This design was run with modified .lib files in place of the original ASAP7 PDK's. Gate delays, capacitances and power were changed (see the excerpt below), so these are not the results of the original ASAP7. The PDK's .lef, .gds and wire RC files are unchanged.

[src/rtl/tim_prescaler.sv]
// Even-integer clock prescaler: divides clk_i by a sanitised even ratio into a
// 50 % duty clock plus a one-cycle tick on each rising edge. A new ratio is
// taken over a valid/ready handshake and applied at the next falling edge.
module tim_prescaler #(
    parameter int DIV_WIDTH = 32
) (
    input  logic                 clk_i,
    input  logic                 rst_i,
    input  logic [DIV_WIDTH-1:0] div_i,
    input  logic                 div_valid_i,
    output logic                 div_ready_o,
    output logic                 div_done_o,
    output logic                 clk_o,
    output logic                 tick_o
);

    typedef enum logic [1:0] {
        IDLE   = 2'd0,
        RUN    = 2'd1,
        SWITCH = 2'd2
    } state_t;

    state_t               state_q;
    state_t               state_d;
    logic [DIV_WIDTH-2:0] half_q;
    logic [DIV_WIDTH-2:0] pend_q;
    logic [DIV_WIDTH-2:0] cnt_q;
    logic [DIV_WIDTH-2:0] half_m1;
    logic                 clk_q;
    logic                 tick_q;
    logic                 accept;
    logic                 toggle;
    logic                 fall;

    // Half period of the sanitised ratio: values below 2 become 2, odd values
    // round down, so the half is simply the upper bits (minimum 1).
    function automatic logic [DIV_WIDTH-2:0] sanitise_half(input logic [DIV_WIDTH-1:0] d);
        if (d[DIV_WIDTH-1:1] == '0) begin
            return (DIV_WIDTH-1)'(1);
        end
        return d[DIV_WIDTH-1:1];
    endfunction

    assign half_m1     = half_q - (DIV_WIDTH-1)'(1);
    assign div_ready_o = (state_q != SWITCH);
    assign div_done_o  = (state_q == RUN);
    assign clk_o       = clk_q;
    assign tick_o      = tick_q;
    assign accept      = div_valid_i && div_ready_o;
    // The counter only runs once a ratio is committed; it never passes half-1.
    assign toggle      = (state_q != IDLE) && (cnt_q == half_m1);
    assign fall        = toggle && clk_q;

    // State register.
    always_ff @(posedge clk_i) begin
        if (rst_i) begin
            state_q <= IDLE;
        end else begin
            state_q <= state_d;
        end
    end

    // Next-state decode: a pending ratio is only committed on a falling edge.
    always_comb begin
        state_d = state_q;
        case (state_q)
            IDLE:    if (accept) state_d = RUN;
            RUN:     if (accept) state_d = SWITCH;
            SWITCH:  if (fall)   state_d = RUN;
            default: state_d = IDLE;
        endcase
    end

    // Divider datapath: half-period counter, divided clock, tick and ratio regs.
    always_ff @(posedge clk_i) begin
        if (rst_i) begin
            cnt_q  <= '0;
            half_q <= '0;
            pend_q <= '0;
            clk_q  <= 1'b0;
            tick_q <= 1'b0;
        end else begin
            tick_q <= toggle && !clk_q;
            case (state_q)
                IDLE: begin
                    clk_q <= 1'b0;
                    cnt_q <= '0;
                    if (accept) begin
                        half_q <= sanitise_half(div_i);
                    end
                end
                RUN: begin
                    if (accept) begin
                        pend_q <= sanitise_half(div_i);
                    end
                    if (toggle) begin
                        cnt_q <= '0;
                        clk_q <= ~clk_q;
                    end else begin
                        cnt_q <= cnt_q + (DIV_WIDTH-1)'(1);
                    end
                end
                SWITCH: begin
                    if (fall) begin
                        // Swap ratios exactly as the low phase begins so the
                        // high phase just finished keeps its full old width.
                        half_q <= pend_q;
                        cnt_q  <= '0;
                        clk_q  <= 1'b0;
                    end else if (toggle) begin
                        cnt_q <= '0;
                        clk_q <= ~clk_q;
                    end else begin
                        cnt_q <= cnt_q + (DIV_WIDTH-1)'(1);
                    end
                end
                default: begin
                    cnt_q <= '0;
                    clk_q <= 1'b0;
                end
            endcase
        end
    end

endmodule

[config.mk]
export PLATFORM = asap7
export DESIGN_NAME = tim_prescaler
export DESIGN_NICKNAME = d
export VERILOG_FILES = /design/src/rtl/tim_prescaler.sv
export SDC_FILE = /design/constraint.sdc
export NUM_CORES = 1
export LEC_CHECK = 0
export BC_NLDM_LIB_FILES = /design/modified/asap7sc7p5t_AO_RVT_FF_nldm_211120.lib /design/modified/asap7sc7p5t_INVBUF_RVT_FF_nldm_220122.lib /design/modified/asap7sc7p5t_OA_RVT_FF_nldm_211120.lib /design/modified/asap7sc7p5t_SIMPLE_RVT_FF_nldm_211120.lib /design/modified/asap7sc7p5t_SEQ_RVT_FF_nldm_220123.lib
export BUFFER_PORTS_ARGS = -buffer_cell BUFx2_ASAP7_75t_R
export CORE_ASPECT_RATIO = 2
export CORE_UTILIZATION = 53
export CORNER = BC
export CTS_CLUSTER_SIZE = 20
export DETAILED_ROUTE_END_ITERATION = 10
export PLACE_DENSITY = 0.76
export SYNTH_ARGS = -nofsm -noshare
export SYNTH_HDL_FRONTEND = slang
export SYNTH_SLANG_ARGS = --single-unit
export TNS_END_PERCENT = 100
[constraint.sdc]
# times in ps, capacitances in fF
create_clock -name clk_i -period 310 [get_ports clk_i]
set_input_delay 62 -clock clk_i [delete_from_list [all_inputs] [get_ports clk_i]]
set_output_delay 62 -clock clk_i [all_outputs]
set_load 0.5 [all_outputs]
[asap7_excerpts/config.mk]
# Excerpt of asap7/config.mk
# A value set with ?= is a default, which the design's own settings replace.
export DONT_USE_CELLS          = *x1p*_ASAP7* *xp*_ASAP7*
export DONT_USE_CELLS          += SDF* ICG*
export IO_PLACER_H             ?= M4
export IO_PLACER_V             ?= M5
export MIN_ROUTING_LAYER       ?= M2
export MIN_CLK_ROUTING_LAYER   ?= M4
export MAX_ROUTING_LAYER       ?= M7
[asap7_excerpts/tech.lef]
# Excerpt of asap7/lef/asap7_tech_1x_201209.lef
LAYER M1
  TYPE ROUTING ;
  DIRECTION VERTICAL ;
  PITCH 0.036 ;
  WIDTH 0.018 ;
END M1
LAYER M2
  TYPE ROUTING ;
  DIRECTION HORIZONTAL ;
  WIDTH 0.018 ;
  PITCH 0.045 0.036 ;
END M2
LAYER M3
  TYPE ROUTING ;
  DIRECTION VERTICAL ;
  PITCH 0.036 ;
  WIDTH 0.018 ;
END M3
LAYER M4
  TYPE ROUTING ;
  DIRECTION HORIZONTAL ;
  PITCH 0.048 ;
  WIDTH 0.024 ;
END M4
LAYER M5
  TYPE ROUTING ;
  DIRECTION VERTICAL ;
  PITCH 0.048 ;
  WIDTH 0.024 ;
END M5
LAYER M6
  TYPE ROUTING ;
  DIRECTION HORIZONTAL ;
  PITCH 0.064 ;
  WIDTH 0.032 ;
END M6
LAYER M7
  TYPE ROUTING ;
  DIRECTION VERTICAL ;
  PITCH 0.064 ;
  WIDTH 0.032 ;
  TYPE ROUTING ;
  DIRECTION VERTICAL ;
END M7
# Excerpt of asap7/lef/asap7sc7p5t_28_R_1x_220121a.lef
SITE asap7sc7p5t
  CLASS CORE ;
  SIZE 0.054 BY 0.270 ;
END asap7sc7p5t
[asap7_excerpts/setRC.tcl]
# Excerpt of asap7/setRC.tcl
# kohm/um and fF/um, for estimates until the routed wires are extracted.
set_layer_rc -layer M2 -resistance 4.62311E-02 -capacitance 1.84542E-01
set_layer_rc -layer M3 -resistance 3.63251E-02 -capacitance 1.53955E-01
set_layer_rc -layer M4 -resistance 2.03083E-02 -capacitance 1.89434E-01
set_layer_rc -layer M5 -resistance 1.93005E-02 -capacitance 1.71593E-01
set_layer_rc -layer M6 -resistance 1.18619E-02 -capacitance 1.76146E-01
set_layer_rc -layer M7 -resistance 1.25311E-02 -capacitance 1.47030E-01
set_wire_rc -signal -resistance 3.23151E-02 -capacitance 1.73323E-01
set_wire_rc -clock -resistance 5.13971E-02 -capacitance 1.44549E-01
[asap7_excerpts/modified/cells.lib]
/* modified .lib: these are not the original PDK's values */
/* Excerpt of the modified library that the flow read. It holds, for a selection of cell families,
   the type with the most total area after synthesis (run 1). Some cells of the worst setup path
   after synthesis (run 1) are included. Some of that path's arcs have their delay table, with only
   the index points near the path's slews and loads. Of an arc's conditions, only those that set its
   delay on the path are kept. Further tables are examples, with their first few index points only.
   All files have the units and conditions of the first. Everything else is left out. */
/* /design/modified/asap7sc7p5t_AO_RVT_FF_nldm_211120.lib (modified) */
library (asap7sc7p5t_AO_RVT_FF_nldm_211120) {
  delay_model : table_lookup;
  capacitive_load_unit (1,ff);
  leakage_power_unit : "1pW";
  time_unit : "1ps";
  voltage_unit : "1V";
  nom_voltage : 0.77;
  lu_table_template (delay_template_7x7_x1) {
    variable_1 : input_net_transition;
    variable_2 : total_output_net_capacitance;
  }
  cell (AO21x2_ASAP7_75t_R) {
    area : 0.10206;
    leakage_power () {
      value : 73.1129;
    }
    pin (Y) {
      direction : output;
      function : "(A1 * A2) + (B)";
      timing () {
        related_pin : "A1";
        timing_sense : positive_unate;
        timing_type : combinational;
        cell_rise (delay_template_7x7_x1) {
          index_1 ("10, 20");
          index_2 ("1.44, 2.88");
          values ( \
            "19.0888, 22.1255", \
            "21.1818, 24.2126" \
          );
        }
      }
    }
    pin (A1) {
      direction : input;
      capacitance : 0.638224;
    }
    pin (A2) {
      direction : input;
      capacitance : 0.654625;
    }
    pin (B) {
      direction : input;
      capacitance : 0.654885;
    }
  }
}
/* /design/modified/asap7sc7p5t_INVBUF_RVT_FF_nldm_220122.lib (modified) */
library (asap7sc7p5t_INVBUF_RVT_FF_nldm_211120) {
  lu_table_template (delay_template_7x7_x1) {
    variable_1 : input_net_transition;
    variable_2 : total_output_net_capacitance;
  }
  cell (BUFx2_ASAP7_75t_R) {
    area : 0.0729;
    leakage_power () {
      value : 94.8067;
    }
    pin (Y) {
      direction : output;
      function : "A";
    }
    pin (A) {
      direction : input;
      capacitance : 0.461634;
    }
  }
  cell (BUFx6f_ASAP7_75t_R) {
    area : 0.1458;
    pin (Y) {
      direction : output;
      function : "A";
      timing () {
        related_pin : "A";
        timing_sense : positive_unate;
        timing_type : combinational;
        cell_rise (delay_template_7x7_x1) {
          index_1 ("20, 40");
          index_2 ("5.76, 11.52, 23.04");
          values ( \
            "16.6601, 19.5262, 24.8434", \
            "20.1108, 23.0487, 28.364" \
          );
        }
      }
    }
    pin (A) {
      direction : input;
      capacitance : 1.06653;
    }
  }
  cell (INVx1_ASAP7_75t_R) {
    area : 0.04374;
    leakage_power () {
      value : 19.8959;
    }
    pin (Y) {
      direction : output;
      function : "!A";
      timing () {
        related_pin : "A";
        timing_sense : negative_unate;
        timing_type : combinational;
        cell_rise (delay_template_7x7_x1) {
          index_1 ("5, 10, 20");
          index_2 ("0.72, 1.44");
          values ( \
            "6.43508, 8.88193", \
            "8.26634, 10.9655", \
            "10.8579, 14.4433" \
          );
        }
      }
    }
    pin (A) {
      direction : input;
      capacitance : 0.492276;
    }
  }
}
/* /design/modified/asap7sc7p5t_OA_RVT_FF_nldm_211120.lib (modified) */
library (asap7sc7p5t_OA_RVT_FF_nldm_211120) {
  lu_table_template (delay_template_7x7_x1) {
    variable_1 : input_net_transition;
    variable_2 : total_output_net_capacitance;
  }
  power_lut_template (power_template_7x7_x1) {
    variable_1 : input_transition_time;
    variable_2 : total_output_net_capacitance;
  }
  cell (OA211x2_ASAP7_75t_R) {
    area : 0.11664;
    leakage_power () {
      value : 123.054;
    }
    pin (Y) {
      direction : output;
      function : "(A1 * B * C) + (A2 * B * C)";
      internal_power () {
        related_pin : "C";
        when : "(!A1 * A2 * B)";
        rise_power (power_template_7x7_x1) {
          index_1 ("5, 10, 20");
          index_2 ("1.44, 2.88");
          values ( \
            "0.212846, 0.218411", \
            "0.210873, 0.216249", \
            "0.208423, 0.212964" \
          );
        }
      }
    }
    pin (A1) {
      direction : input;
      capacitance : 0.470814;
    }
    pin (A2) {
      direction : input;
      capacitance : 0.496265;
    }
    pin (B) {
      direction : input;
      capacitance : 0.380205;
    }
    pin (C) {
      direction : input;
      capacitance : 0.389117;
    }
  }
  cell (OAI21x1_ASAP7_75t_R) {
    area : 0.11664;
    pin (Y) {
      direction : output;
      function : "(!A1 * !A2) + (!B)";
      timing () {
        related_pin : "A1";
        timing_sense : negative_unate;
        timing_type : combinational;
        cell_rise (delay_template_7x7_x1) {
          index_1 ("10, 20, 40, 80");
          index_2 ("2.88, 5.76");
          values ( \
            "15.6177, 23.3734", \
            "19.035, 26.8539", \
            "24.5967, 33.7409", \
            "32.337, 44.0833" \
          );
        }
      }
    }
    pin (A1) {
      direction : input;
      capacitance : 1.07811;
    }
    pin (A2) {
      direction : input;
      capacitance : 0.93866;
    }
    pin (B) {
      direction : input;
      capacitance : 1.19963;
    }
  }
}
/* /design/modified/asap7sc7p5t_SIMPLE_RVT_FF_nldm_211120.lib (modified) */
library (asap7sc7p5t_SIMPLE_RVT_FF_nldm_250407) {
  lu_table_template (delay_template_7x7) {
    variable_1 : input_net_transition;
    variable_2 : total_output_net_capacitance;
  }
  power_lut_template (power_template_7x7) {
    variable_1 : input_transition_time;
    variable_2 : total_output_net_capacitance;
  }
  cell (AND3x1_ASAP7_75t_R) {
    area : 0.08748;
    cell_leakage_power : 59.9685;
    leakage_power () {
      value : 59.9685;
    }
    pin (Y) {
      direction : output;
      function : "(A * B * C)";
    }
    pin (A) {
      direction : input;
      capacitance : 0.509591;
    }
    pin (B) {
      direction : input;
      capacitance : 0.477709;
    }
    pin (C) {
      direction : input;
      capacitance : 0.503425;
    }
  }
  cell (AND4x1_ASAP7_75t_R) {
    area : 0.10206;
    pin (Y) {
      direction : output;
      function : "(A * B * C * D)";
      timing () {
        related_pin : "C";
        timing_sense : positive_unate;
        timing_type : combinational;
        cell_rise (delay_template_7x7) {
          index_1 ("20, 40");
          index_2 ("0.72, 1.44, 2.88");
          values ( \
            "29.2705, 32.8715, 38.9089", \
            "32.0187, 35.7353, 41.9076" \
          );
        }
      }
    }
    pin (A) {
      direction : input;
      capacitance : 0.51292;
    }
    pin (B) {
      direction : input;
      capacitance : 0.47881;
    }
    pin (C) {
      direction : input;
      capacitance : 0.477447;
    }
    pin (D) {
      direction : input;
      capacitance : 0.491444;
    }
  }
  cell (NAND2x1_ASAP7_75t_R) {
    area : 0.08748;
    cell_leakage_power : 63.5298;
    leakage_power () {
      value : 63.5298;
    }
    pin (Y) {
      direction : output;
      function : "(!A) + (!B)";
      timing () {
        related_pin : "A";
        timing_sense : negative_unate;
        timing_type : combinational;
        cell_rise (delay_template_7x7) {
          index_1 ("5, 10, 20");
          index_2 ("0.72, 1.44");
          values ( \
            "11.9426, 15.0261", \
            "14.4667, 17.5686", \
            "18.9332, 22.624" \
          );
        }
      }
      internal_power () {
        related_pin : "B";
        rise_power (power_template_7x7) {
          index_1 ("5, 10, 20");
          index_2 ("0.72, 1.44, 2.88");
          values ( \
            "0.222733, 0.243519, 0.262538", \
            "0.203146, 0.22118, 0.242156", \
            "0.196221, 0.20701, 0.221484" \
          );
        }
      }
    }
    pin (A) {
      direction : input;
      capacitance : 0.798445;
    }
    pin (B) {
      direction : input;
      capacitance : 0.799607;
    }
  }
  cell (NOR2x1_ASAP7_75t_R) {
    area : 0.08748;
    cell_leakage_power : 50.9189;
    leakage_power () {
      value : 50.9189;
    }
    pin (Y) {
      direction : output;
      function : "(!A * !B)";
      timing () {
        related_pin : "A";
        timing_sense : negative_unate;
        timing_type : combinational;
        cell_rise (delay_template_7x7) {
          index_1 ("5, 10, 20");
          index_2 ("0.72, 1.44, 2.88");
          values ( \
            "6.72714, 8.60009, 12.2633", \
            "7.93548, 9.86821, 13.5498", \
            "9.49221, 11.7966, 15.8874" \
          );
        }
      }
    }
    pin (A) {
      direction : input;
      capacitance : 1.11123;
    }
    pin (B) {
      direction : input;
      capacitance : 1.12627;
    }
  }
  cell (OR4x1_ASAP7_75t_R) {
    area : 0.10206;
    cell_leakage_power : 54.6321;
    leakage_power () {
      value : 54.6321;
    }
    pin (Y) {
      direction : output;
      function : "(A) + (B) + (C) + (D)";
    }
    pin (A) {
      direction : input;
      capacitance : 0.683207;
    }
    pin (B) {
      direction : input;
      capacitance : 0.638191;
    }
    pin (C) {
      direction : input;
      capacitance : 0.636827;
    }
    pin (D) {
      direction : input;
      capacitance : 0.655661;
    }
  }
  cell (OR4x2_ASAP7_75t_R) {
    area : 0.11664;
    pin (Y) {
      direction : output;
      function : "(A) + (B) + (C) + (D)";
      timing () {
        related_pin : "B";
        timing_sense : positive_unate;
        timing_type : combinational;
        cell_fall (delay_template_7x7) {
          index_1 ("5, 10, 20, 40");
          index_2 ("2.88, 5.76, 11.52");
          values ( \
            "33.1507, 38.3997, 46.9631", \
            "34.1029, 39.3493, 47.9398", \
            "36.2135, 41.4584, 50.0531", \
            "40.6596, 45.8911, 54.5205" \
          );
        }
      }
    }
    pin (A) {
      direction : input;
      capacitance : 0.683231;
    }
    pin (B) {
      direction : input;
      capacitance : 0.638529;
    }
    pin (C) {
      direction : input;
      capacitance : 0.63615;
    }
    pin (D) {
      direction : input;
      capacitance : 0.654904;
    }
  }
  cell (XNOR2x2_ASAP7_75t_R) {
    area : 0.16038;
    cell_leakage_power : 135.841;
    leakage_power () {
      value : 135.841;
    }
    pin (Y) {
      direction : output;
      function : "(A * B) + (!A * !B)";
      timing () {
        related_pin : "B";
        timing_sense : negative_unate;
        timing_type : combinational;
        when : "!A";
        cell_fall (delay_template_7x7) {
          index_1 ("10, 20");
          index_2 ("1.44, 2.88");
          values ( \
            "37.8673, 41.6741", \
            "40.6755, 44.4841" \
          );
        }
      }
    }
    pin (A) {
      direction : input;
      capacitance : 0.876614;
    }
    pin (B) {
      direction : input;
      capacitance : 0.821615;
    }
  }
}
/* /design/modified/asap7sc7p5t_SEQ_RVT_FF_nldm_220123.lib (modified) */
library (asap7sc7p5t_SEQ_RVT_FF_nldm_220123) {
  lu_table_template (delay_template_7x7) {
    variable_1 : input_net_transition;
    variable_2 : total_output_net_capacitance;
  }
  power_lut_template (passive_power_template_7x1) {
    variable_1 : input_transition_time;
  }
  cell (DFFHQNx1_ASAP7_75t_R) {
    area : 0.2916;
    leakage_power () {
      value : 156.726;
    }
    pin (QN) {
      direction : output;
      function : "IQN";
      timing () {
        related_pin : "CLK";
        timing_sense : non_unate;
        timing_type : rising_edge;
        cell_rise (delay_template_7x7) {
          index_1 ("5, 10");
          index_2 ("1.44, 2.88, 5.76");
          values ( \
            "38.9405, 44.6595, 54.232", \
            "40.5503, 46.2758, 55.8698" \
          );
        }
      }
    }
    pin (CLK) {
      direction : input;
      capacitance : 0.417608;
      internal_power () {
        when : "(!D * !QN)";
        fall_power (passive_power_template_7x1) {
          index_1 ("5, 10, 20");
          values ( \
            "0.649645, 0.644401, 0.639734" \
          );
        }
      }
    }
    pin (D) {
      direction : input;
      capacitance : 0.49708;
    }
    ff (IQN,IQNN) {
      clocked_on : "CLK";
      next_state : "!D";
    }
  }
}
Results with the modified .lib:
# Cells and area after synthesis (run 1), for the excerpt's cell types
[synth_cells_by_type]
columns = ["cell_type", "count", "area_um2"]
rows = [
  ["DFFHQNx1", 97, 28.285],
  ["OA211x2", 94, 10.964],
  ["NAND2x1", 85, 7.436],
  ["XNOR2x2", 41, 6.576],
  ["BUFx2", 67, 4.884],
  ["AND3x1", 44, 3.849],
  ["NOR2x1", 36, 3.149],
  ["AO21x2", 30, 3.062],
  ["OR4x1", 17, 1.735],
  ["AND4x1", 10, 1.021],
  ["BUFx6f", 7, 1.021],
  ["OAI21x1", 7, 0.816],
  ["INVx1", 15, 0.656],
  ["OR4x2", 1, 0.117],
  ["other types (18)", 104, 11.985],
  ["all cells", 655, 85.555],
]

# Cell delays on the worst setup path before layout (run 1)
# Ideal clock, no wire load.
[synth_launch]
path_type = "register -> register"
launch_clock_arrival_ps = 0.0
[synth_path_arcs]
columns = ["cell_type", "pins", "edges", "input_transition_ps", "load_fF", "arc_delay_ps", "out_arrival_ps"]
rows = [
  ["DFFHQNx1", "CLK to QN", "rise to rise", 0.0, 4.00, 46.8, 46.8],
  ["AND5x2", "E to Y", "rise to rise", 33.8, 2.82, 43.2, 89.9],
  ["AND4x1", "C to Y", "rise to rise", 20.7, 0.55, 28.5, 118.5],
  ["BUFx3", "A to Y", "rise to rise", 11.9, 4.46, 16.5, 135.0],
  ["AND5x1", "D to Y", "rise to rise", 12.0, 0.82, 37.9, 172.9],
  ["XNOR2x2", "B to Y", "rise to fall", 16.4, 0.66, 37.6, 210.4],
  ["OR4x1", "D to Y", "fall to fall", 9.8, 1.28, 28.5, 238.9],
  ["OR4x2", "B to Y", "fall to fall", 12.8, 6.78, 41.5, 280.4],
  ["OAI21x1", "A1 to Y", "fall to rise", 25.8, 4.48, 25.2, 305.6],
  ["BUFx6f", "A to Y", "rise to rise", 36.3, 6.38, 19.8, 325.4],
  ["AO21x2", "A1 to Y", "rise to rise", 10.4, 0.50, 17.2, 342.5],
]
[synth_path_end]
arrival_ps = 342.5
required_ps = 294.2
path_slack_ps = -48.4

Results with the modified .lib:
==> run metrics, run 1 <==
wire per inst=~1.7 um; crit path from=half_q[3]$_SDFFE_PP0P_; vias per cell=6.88; Final nets=745; failing checks=negative setup slack; Max Fanout on Critical Path=20; clock network latency to the later pin of the worst-skew pair=47 ps; most frequent cells in the layout=DFFHQNx1, OA211x2, NAND2x1; Initial Util=0.539; reg2reg end=half_q[11]$_SDFFE_PP0P_; final worst slack=-42.3 ps; FILL cells=772; Critical Path AT=396 ps; grt ovf=0; warnings from Yosys=1; gpl congestion=0.561; global-route usage over all layers=0.0823; post-route ant nets=0; number of CTS-inserted buffers=9; Syn Nets=690; leakage power=~66 nW; Final Setup Violations=65; Req. time, crit path=between 300 and 400 ps; Area Growth Syn to Fin=13.2%; Final Max Slew Viols=0; via count=5824; Pwr Total=1.11 mW; Pre-antenna DRT Iters=3; number of global-route vias before repair=5484; largest net degree at the start of global routing=64; fin crit share=1.14; Worst Setup End Kind=flip-flop; post-DP HPWL=1110 um; Slew @ Worst Pin=116 ps; most common cell after layout, fill and taps aside=DFFHQNx1; synthesized area per cell=0.131 um2; Die W=11.0 um; pwr/cell area=11500 mW/mm2; Worst Clk Skew=3.78 ps; Antenna Cells=0; Mapped Cells=655; placed cell area=approximately 94 um2; Initial DRC Count=120; post-synth cell types=32; peak supply drop=0.00390 V; status=finished, violations left; layout cell share with drive strength beyond 1=0.498; flops & latches, synth=97; Max Freq=between 2000 and 3000 MHz; HP Class=input port to flip-flop; cts hold-fix bufs=0; num rows=66; R2R cell count=10; Cell Area, Synth=85.6 um2; Reg-to-Reg Start=half_q[3]$_SDFFE_PP0P_; Die Y=20.0 um; DRC=0; die area=219 um2; Rel. slew slack=0.638; crit path kind=flip-flop to flip-flop; reg2reg setup slack=-42 ps; Hold Crit Start=div_i[12]; first-pass GRT wire length=2450 um; Routed WL=1480 um; CP Launch Type=flip-flop; post-synthesis sequential area ratio=0.331; Final min period=~350 ps; CORE AREA=~160 um2; io pins=39; crit path to=half_q[11]$_SDFFE_PP0P_; CTS max path bufs=2; Root Driver=BUFx4; Fin. Hold Viols=0; RSZ-0062 raised after global routing=true; CTS Sinks=97; H-tree depth=3; max-cap check violation count=0; CTS tree=done; final instance area=96.9 um2; clock slew at reported path FFs=21 ps; input/output buffers=37
-- per-layer routing --
layer	wire length (um)	up-vias	global-route usage
M7	0	-	0
M4	76	27	0.0211
M1	-	2408	-
M6	0	0	0
M5	38	0	0.0222
M2	590	3178	0.185
M3	777	211	0.171
-- stage by stage --
step / hold WS, ps / TNS [ps] / cells / setup slack, ps / util
after floorplan: 48.2 / -1887 / 655 / -39.1 / -
after global placement: 52.8 / -2223 / 829 / -42.6 / 0.592
after detailed placement: 53.3 / -2385 / 829 / -44.7 / 0.592
after CTS: 34.2 / -2176 / 847 / -41.3 / 0.609
after global routing: 32.1 / -2625 / 847 / -47.6 / 0.610
final: 34.7 / -2203 / 847 / -42.3 / 0.610
-- kinds of logic after synthesis --
kind of cell / synth area share
xor+xnor: 0.103
compound gates: 0.198
buf+inv: 0.0818
simple gates: 0.286
flops: 0.331
-- layout make-up --
| class | count | area (um2) | area share |
|---|---|---|---|
| Sequential cell | 97 | 28.3 | 0.292 |
| Tap cell | 132 | 3.85 | 0.0397 |
| Inverter | 15 | 0.656 | 0.00677 |
| Timing Repair Buffer | 123 | 10.7 | 0.110 |
| Clock buffer | 12 | 1.87 | 0.0193 |
| Multi-Input combinational cell | 464 | 51.0 | 0.527 |
| Clock inverter | 4 | 0.481 | 0.00497 |
-- worst min path at each step --
stage | to | cells past startpoint | slack (ps)
6_report | pend_q[11]$_SDFFE_PP0P_ | 2 | 35
5_1_grt | pend_q[20]$_SDFFE_PP0P_ | 2 | 32
4_1_cts | pend_q[23]$_SDFFE_PP0P_ | 2 | 34
3_5_place_dp | cnt_q[25]$_SDFF_PP0_ | 2 | 53
3_3_place_gp | state_q[1]$_SDFFE_PP0P_ | 2 | 53
2_1_floorplan | state_q[1]$_SDFFE_PP0P_ | 2 | 48
-- Yosys cell counts --
library cell / n / area (um2)
AO21x2: 30 / 3.06
OR2x2: 12 / 1.05
AO22x1: 1 / 0.131
AOI21x1: 7 / 0.816
DFFHQNx1: 97 / 28.3
OR4x2: 1 / 0.117
BUFx3: 5 / 0.437
AND2x4: 1 / 0.146
NOR2x1: 36 / 3.15
AND3x1: 44 / 3.85
BUFx6f: 7 / 1.02
AO222x2: 1 / 0.175
OA22x2: 1 / 0.146
OR3x1: 19 / 1.66
BUFx2: 67 / 4.88
OA21x2: 4 / 0.408
XNOR2x2: 41 / 6.58
OR5x1: 8 / 0.933
NAND2x1: 85 / 7.44
OAI21x1: 7 / 0.816
NAND3x1: 3 / 0.481
XOR2x2: 13 / 2.08
INVx1: 15 / 0.656
NOR3x1: 1 / 0.160
AND2x2: 12 / 1.05
AND4x1: 10 / 1.02
AND5x1: 7 / 0.816
XNOR2x1: 1 / 0.175
OA211x2: 94 / 11.0
AND5x2: 3 / 0.875
OR4x1: 17 / 1.74
AO21x1: 5 / 0.437
-- registers in the layout (all words and copies together), names as in the netlist --
| register | cells |
|---|---|
| clk_o | 1 |
| pend_q | 31 |
| tick_o | 1 |
| cnt_q | 31 |
| half_q | 31 |
| state_q | 2 |
-- repair_timing --
item / CTS / global route
endpoints found under the hold margin: 0 / 0
setup buffers: 2 / 0
pin swaps: 2 / 6
gates resized for setup: 3 / 2
setup endpoints to repair: 65 / 66
-- worst max-delay path, cell delays in order, from the launching register on --
cell and delay [ps]:
DFFHQNx1 44, AND5x2 45, AND4x1 34, BUFx6f 17, AND4x1 29, XNOR2x2 41, OR5x1 27, OR4x2 40
BUFx6f 20, OA211x2 25, AO21x2 22
-- power breakdown --
group / switching, mW / internal [mW]
sequential: 0.0150 / 0.448
clock: 0.151 / 0.165
combinational: 0.134 / 0.197
Note: power is estimated with default switching activity, not from simulation.
==> run 2, diff against run 1 <==
- CORE_UTILIZATION: 53 -> 55
- PLACE_DENSITY: 0.76 -> 0.78
Results with the modified .lib:
==> run metrics, run 2 (same netlist as run 1, synthesis figures left out) <==
Pre-antenna DRT Iters=4 (+1); gpl congestion=0.587 (+4.5%); HP Class=input port to flip-flop; Pwr Total=1.05 mW (-5.8%); RSZ-0062 raised after global routing=true; Routed WL=1520 um (+2.3%); FILL cells=770 (-0.26%); post-DP HPWL=1120 um (+0.88%); wire per inst=1.79 um (+2.2%); number of CTS-inserted buffers=9 (unchanged); via count=5893 (+1.2%); most frequent cells in the layout=DFFHQNx1, OA211x2, NAND2x1; CTS Sinks=97 (unchanged); layout cell share with drive strength beyond 1=0.499 (+0.000705); Critical Path AT=401 ps (+5 ps); CP peak stage delay=47 ps (+2 ps); crit path kind=flip-flop to flip-flop; final worst slack=-46.6 ps (-4.36 ps); Max Freq=2800 MHz (-1.2%); peak supply drop=0.00280 V (-28%); Setup TNS Final=-2435 ps (-232 ps); Final Max Slew Viols=0 (unchanged); Req. time, crit path=354 ps (about the same); status=finished, violations left; clock slew at reported path FFs=23 ps (+2 ps); CP Launch Type=flip-flop; CTS tree=done; Max Fanout on Critical Path=15 (-25%); leakage power=66.0 nW (+0.16%); Root Driver=BUFx4; CTS max path bufs=2 (unchanged); DRC=0 (unchanged); Die W=10.8 um (-1.5%); global-route usage over all layers=0.0888 (+0.00653); io pins=39 (unchanged); vias per cell=6.95 (+1.1%); num rows=65 (-1.5%); number of global-route vias before repair=5614 (+2.4%); Fin. Hold Viols=0 (unchanged); Final Setup Violations=65 (unchanged); CORE AREA=154 um2 (-3.3%); placed cells=828 (-0.12%); Final min period=357 ps (+4.36 ps); Worst Setup End Kind=flip-flop; fin crit share=1.15 (+0.0140); post-route ant nets=0 (unchanged); die area=212 um2 (-3.1%); failing checks=negative setup slack; grt ovf=0 (unchanged); Antenna Cells=0 (unchanged); Initial Util=0.557 (+0.0184); most common cell after layout, fill and taps aside=DFFHQNx1; Layout Utilization=0.633 (+0.0229); max-cap check violation count=0 (unchanged); input/output buffers=37 (unchanged); Worst Clk Skew=3.83 ps (+0.0437 ps); Die Y=19.6 um (-1.7%); clock network latency to the later pin of the worst-skew pair=48 ps (about the same); crit path cell chain=AND5x2, AND4x1, BUFx6f, AND4x1, XNOR2x2, OR4x1, OR4x2, BUFx6f, OA211x2, AO21x2; H-tree depth=3 (unchanged); Rel. slew slack=0.639 (+0.000842); CP max stage cell=AND5x2; first-pass GRT wire length=2490 um (+1.8%); pwr/cell area=10800 mW/mm2 (-6.1%); biggest regs=cnt_q x31, half_q x31, pend_q x31; Slew @ Worst Pin=116 ps (-0.269 ps); Initial DRC Count=138 (+15%); largest net degree at the start of global routing=64 (unchanged); Area Growth Syn to Fin=13.6%; Final Non-Filler Cells=848 (+0.12%); Final nets=748 (+0.40%)
## run 2: cell count changes in the layout (fill, tap and decap cells not counted), sizes merged
cell	previous run	this run
BUF	135	136
CKINVDC	0	3
INV	19	18
## run 2: repair_timing
item                       4_1_cts  5_1_grt
resized for setup                8        5
hold buffers                     0        0
setup endpoints to repair       65       66
gates cloned                     0        0
pin swaps                        4        5
setup buffers                    3        3
## run 2: critical path: cells and delay by family (launching register included)
family                 cells  cell delay (ps)
AND/OR/NAND/NOR            5              181
AO/OA/AOI/OAI              2               47
flip-flops                 1               44
XOR/XNOR                   1               41
buffers and inverters      2               37
## run 2: power breakdown
group,switching [mW],internal [mW]
clock,0.156,0.0925
sequential,0.0151,0.448
combinational,0.135,0.198
## run 2: final timing paths
path              slack, ps                      end                    from  cells after the start
hold / removal           34  pend_q[21]$_SDFFE_PP0P_               div_i[22]                      2
setup / recovery        -47  half_q[11]$_SDFFE_PP0P_  half_q[0]$_SDFFE_PP0P_                     10
setup reg to reg        -47  half_q[11]$_SDFFE_PP0P_  half_q[0]$_SDFFE_PP0P_                     10
hold reg to reg          52  state_q[1]$_SDFFE_PP0P_        clk_o$_SDFF_PP0_                      2
## run 2: per-stage QoR
step	hold WS, ps	setup slack [ps]	area, um2
CTS	33.6	-42.9	97.0
floorplan	48.2	-39.1	86.3
detailed placement	52.2	-45.6	94.1
finish	34.0	-46.6	97.2
global route	31.5	-53.3	97.2
global placement	52.4	-42.8	94.1
## run 2: per-layer routing
layer | global-route usage | vias up | wire length, um | part of all wire
M7 | 0 | - | 0 | 0
M6 | 0 | 0 | 0 | 0
M5 | 0.0243 | 0 | 46 | 0.030
M4 | 0.0220 | 36 | 90 | 0.059
M3 | 0.186 | 251 | 792 | 0.52
M2 | 0.198 | 3192 | 587 | 0.39
M1 | - | 2414 | - | -
## run 2: layout make-up
type                    count  area (um2)  share of cell area
clock inverters             6        1.31              0.0135
flip-flops and latches     97        28.3               0.291
repair buffers            126        11.2               0.116
well taps                 130        3.79              0.0390
inverters                  15       0.656             0.00675
multi-input cells         464        50.9               0.523
clock buffers              10        1.04              0.0107
==> run 3, diff against run 2 <==
- ABC_AREA: unset -> 1
- CORE_UTILIZATION: 55 -> 56
- PLACE_DENSITY: 0.78 -> 0.79
Results with the modified .lib:
==> run metrics, run 3 <==
num rows=69 (+6.2%); first-pass GRT wire length=2960 um (+19%); Final min period=351 ps (-5.64 ps); Synth top cells by count=NOR2x1, INVx1, DFFHQNx1, AO21x1, NOR2x2; hold slack=37.2 ps (+3.23 ps); clock power share=0.220 (-0.018); Hold Crit Depth=2 (unchanged); status=finished, violations left; clock slew at reported path FFs=20 ps (-3 ps); Initial DRC Count=61 (-56%); crit path kind=flip-flop to flip-flop; Initial Util=0.572 (+0.0147); flops & latches, synth=97 (unchanged); Critical Path AT=390 ps (-10 ps); Pre-antenna DRT Iters=4 (unchanged); Int Pwr=0.831 mW (+12%); post-synthesis sequential area ratio=0.281 (-0.0497); Hold EP=pend_q[17]$_SDFFE_PP0P_; Rel. slew slack=0.684 (+0.0454); Syn Nets=857 (+24%); Slew @ Worst Pin=101 ps (-14.5 ps); NetSw=0.455 mW (+48%); placed cell area=117 um2 (+25%); H-tree depth=3 (unchanged); biggest regs=cnt_q x31, half_q x31, pend_q x31; via count=7016 (+19%); gpl congestion=0.556 (-5.2%); grt ovf=0 (unchanged); Max Freq=2850 MHz (+1.6%); most common cell after layout, fill and taps aside=BUFx3; cts hold-fix bufs=0 (unchanged); DRC=0 (unchanged); leakage power=79.9 nW (+21%); number of global-route vias before repair=6846 (+22%); fin crit share=1.13 (-0.0182); io pins=39 (unchanged); reg2reg end=half_q[25]$_SDFFE_PP0P_; Most used DFF post-synth=DFFHQNx1; die area=241 um2 (+13%); layout cell share with drive strength beyond 1=0.406 (-0.0923); Max Fanout on Critical Path=5 (-10); CTS tree=done; Routed WL=1860 um (+23%); Die W=11.5 um (+6.1%); top-count cell post-synth=NOR2x1; post-DP HPWL=1450 um (+29%); max-cap check violation count=0 (unchanged); reg2reg setup slack=-41 ps (+6 ps); leading area contributor after synthesis=DFFHQNx1; CTS Sinks=97 (unchanged); Reg-to-Reg Start=half_q[12]$_SDFFE_PP0P_; CORE AREA=176 um2 (+15%); vias per cell=6.12 (-12%); Die Y=21.0 um (+6.8%); Final Max Slew Viols=0 (unchanged); register area=28.3 um2 (unchanged); wire per inst=1.62 um (-9.1%); synth top area cells=DFFHQNx1, NOR2x1, NOR2x2, OAI21x1, AO21x1; switch share=0.354 (+0.0604); FILL cells=833 (+8.2%); Root Driver=BUFx4; Fin. Hold Viols=0 (unchanged); post-route ant nets=0 (unchanged); number of CTS-inserted buffers=9 (unchanged); Final nets=1039 (+39%); peak supply drop=0.00287 V (+2.7%); sequential power share=0.366 (-0.077); pwr/cell area=10200 mW/mm2 (-4.9%); RSZ-0062 raised after global routing=true; synthesized area per cell=0.123 um2 (-6.2%); final worst slack=-41.0 ps (+5.64 ps); CTS max path bufs=2 (unchanged); failing checks=negative setup slack; Antenna Cells=0 (unchanged); input/output buffers=37 (unchanged); clock network latency to the later pin of the worst-skew pair=47 ps (about the same); final instance area=126 um2 (+29%); combinational power share=0.414 (+0.095); Worst Setup End Kind=flip-flop; R2R cell count=19 (+9); share of flip-flops with an asynchronous set or reset=0 (unchanged); HP Class=input port to flip-flop; Worst Clk Skew=3.04 ps (-0.787 ps); largest net degree at the start of global routing=65 (+1.6%); area of the multi-input gates=65.3 um2 (+28%); Final Setup Violations=65 (unchanged); Cell Area, Synth=101 um2 (+18%); most frequent cells in the layout=BUFx3, INVx1, NOR2x1; Mapped Cells=822 (+25%); post-synth cell types=35 (+9.4%); warnings from Yosys=1 (unchanged); post-synth top area share=0.281 (-0.0497); Setup TNS Final=-2148 ps (+287 ps); Area Growth Syn to Fin=24.7%; Hold Crit Start=div_i[18]; global-route usage over all layers=0.0945 (+0.00571); CP Launch Type=flip-flop; Req. time, crit path=349 ps (-4 ps)
==> run 3: changes by cell type in the layout (fill, tap and decap cells not counted), moves of 48 or more <==
cell / before / now
INVx1: 15 / 114
OA211x2: 94 / 2
NOR2x1: 36 / 112
NOR2x2: 0 / 75
BUFx3: 76 / 140
AO21x1: 5 / 68
OAI21x1: 7 / 56
NAND2x1: 85 / 37
==> run 3: cell families (layout without fill, tap and decap cells) <==
kind of cell | Yosys count | count (layout) | share of synthesized area
xor+xnor | 35 | 35 | 0.0559
simple gates | 343 | 343 | 0.379
flops | 97 | 97 | 0.281
buf+inv | 162 | 349 | 0.0906
compound gates | 185 | 185 | 0.193
==> run 3: how the worst max path moves through the flow <==
stage                             from                 endpoint  slack (ps)  cells after the start
6_report       half_q[12]$_SDFFE_PP0P_  half_q[25]$_SDFFE_PP0P_         -41                     19
3_5_place_dp   half_q[11]$_SDFFE_PP0P_  half_q[26]$_SDFFE_PP0P_         -52                     18
4_1_cts         half_q[5]$_SDFFE_PP0P_  half_q[25]$_SDFFE_PP0P_         -35                     18
2_1_floorplan   half_q[1]$_SDFFE_PP0P_   half_q[0]$_SDFFE_PP0P_         -49                     16
5_1_grt        half_q[12]$_SDFFE_PP0P_   half_q[8]$_SDFFE_PP0P_         -54                     19
3_3_place_gp   half_q[12]$_SDFFE_PP0P_  half_q[26]$_SDFFE_PP0P_         -46                     18
==> run 3: timing repair <==
action	in CTS	in global routing
cloned	2	1
hold endpoints to repair	0	0
gates resized for setup	38	18
setup endpoints to repair	65	65
pin swaps	49	22
setup buffers	24	10
==> run 3: power by group through the flow <==
stage	Sequential, mW	Clock, mW	Combinational [mW]
6_report	0.470	0.283	0.533
5_1_grt	0.472	0.296	0.552
4_1_cts	0.471	0.282	0.513
3_5_place_dp	0.487	0	0.475
3_3_place_gp	0.486	0	0.470
2_1_floorplan	0.489	0	0.344
==> run 3: area by class of cell <==
type | count | area share
timing repair inverter | 1 | 0.000696
sequential | 97 | 0.225
clock buffer | 12 | 0.0123
inverter | 126 | 0.0460
clock inverter | 4 | 0.00685
multi-input combinational | 563 | 0.520
timing repair buffer | 206 | 0.157
tap | 138 | 0.0320
==> run 3: metrics by stage <==
stage                      util  setup slack [ps]  power [mW]  cells
after floorplan               -             -49.4       0.833    822
after global routing      0.714             -53.8        1.32   1147
after CTS                 0.704             -35.2        1.27   1137
after global placement    0.667             -46.2       0.957   1096
after detailed placement  0.667             -51.7       0.963   1096
final                     0.714             -41.0        1.29   1147
==> run 3: worst max-delay path, stage by stage, from the launching register on <==
cell,delay (ps)
DFFHQNx1,51
NAND2x2,25
BUFx3,19
NOR2x2,8
NAND2x2,22
OR2x2,20
OAI21x1,7
NAND2x1,18
NOR2x1,13
INVx2,10
NOR2x1,8
NAND3x1,26
NOR2x2,19
INVx5,10
NOR3x2,9
AOI21x1,17
BUFx3,20
BUFx6f,17
NOR2x2,9
NOR2x2,7
==> run 3: metal layers <==
layer,GRT usage,part of all wire,vias to the layer above,wire [um]
M1,-,-,2963,-
M2,0.161,0.32,3830,590
M3,0.241,0.61,182,1140
M4,0.0163,0.042,41,78
M5,0.0309,0.028,0,53
M6,0,0,0,0
M7,0,0,-,0
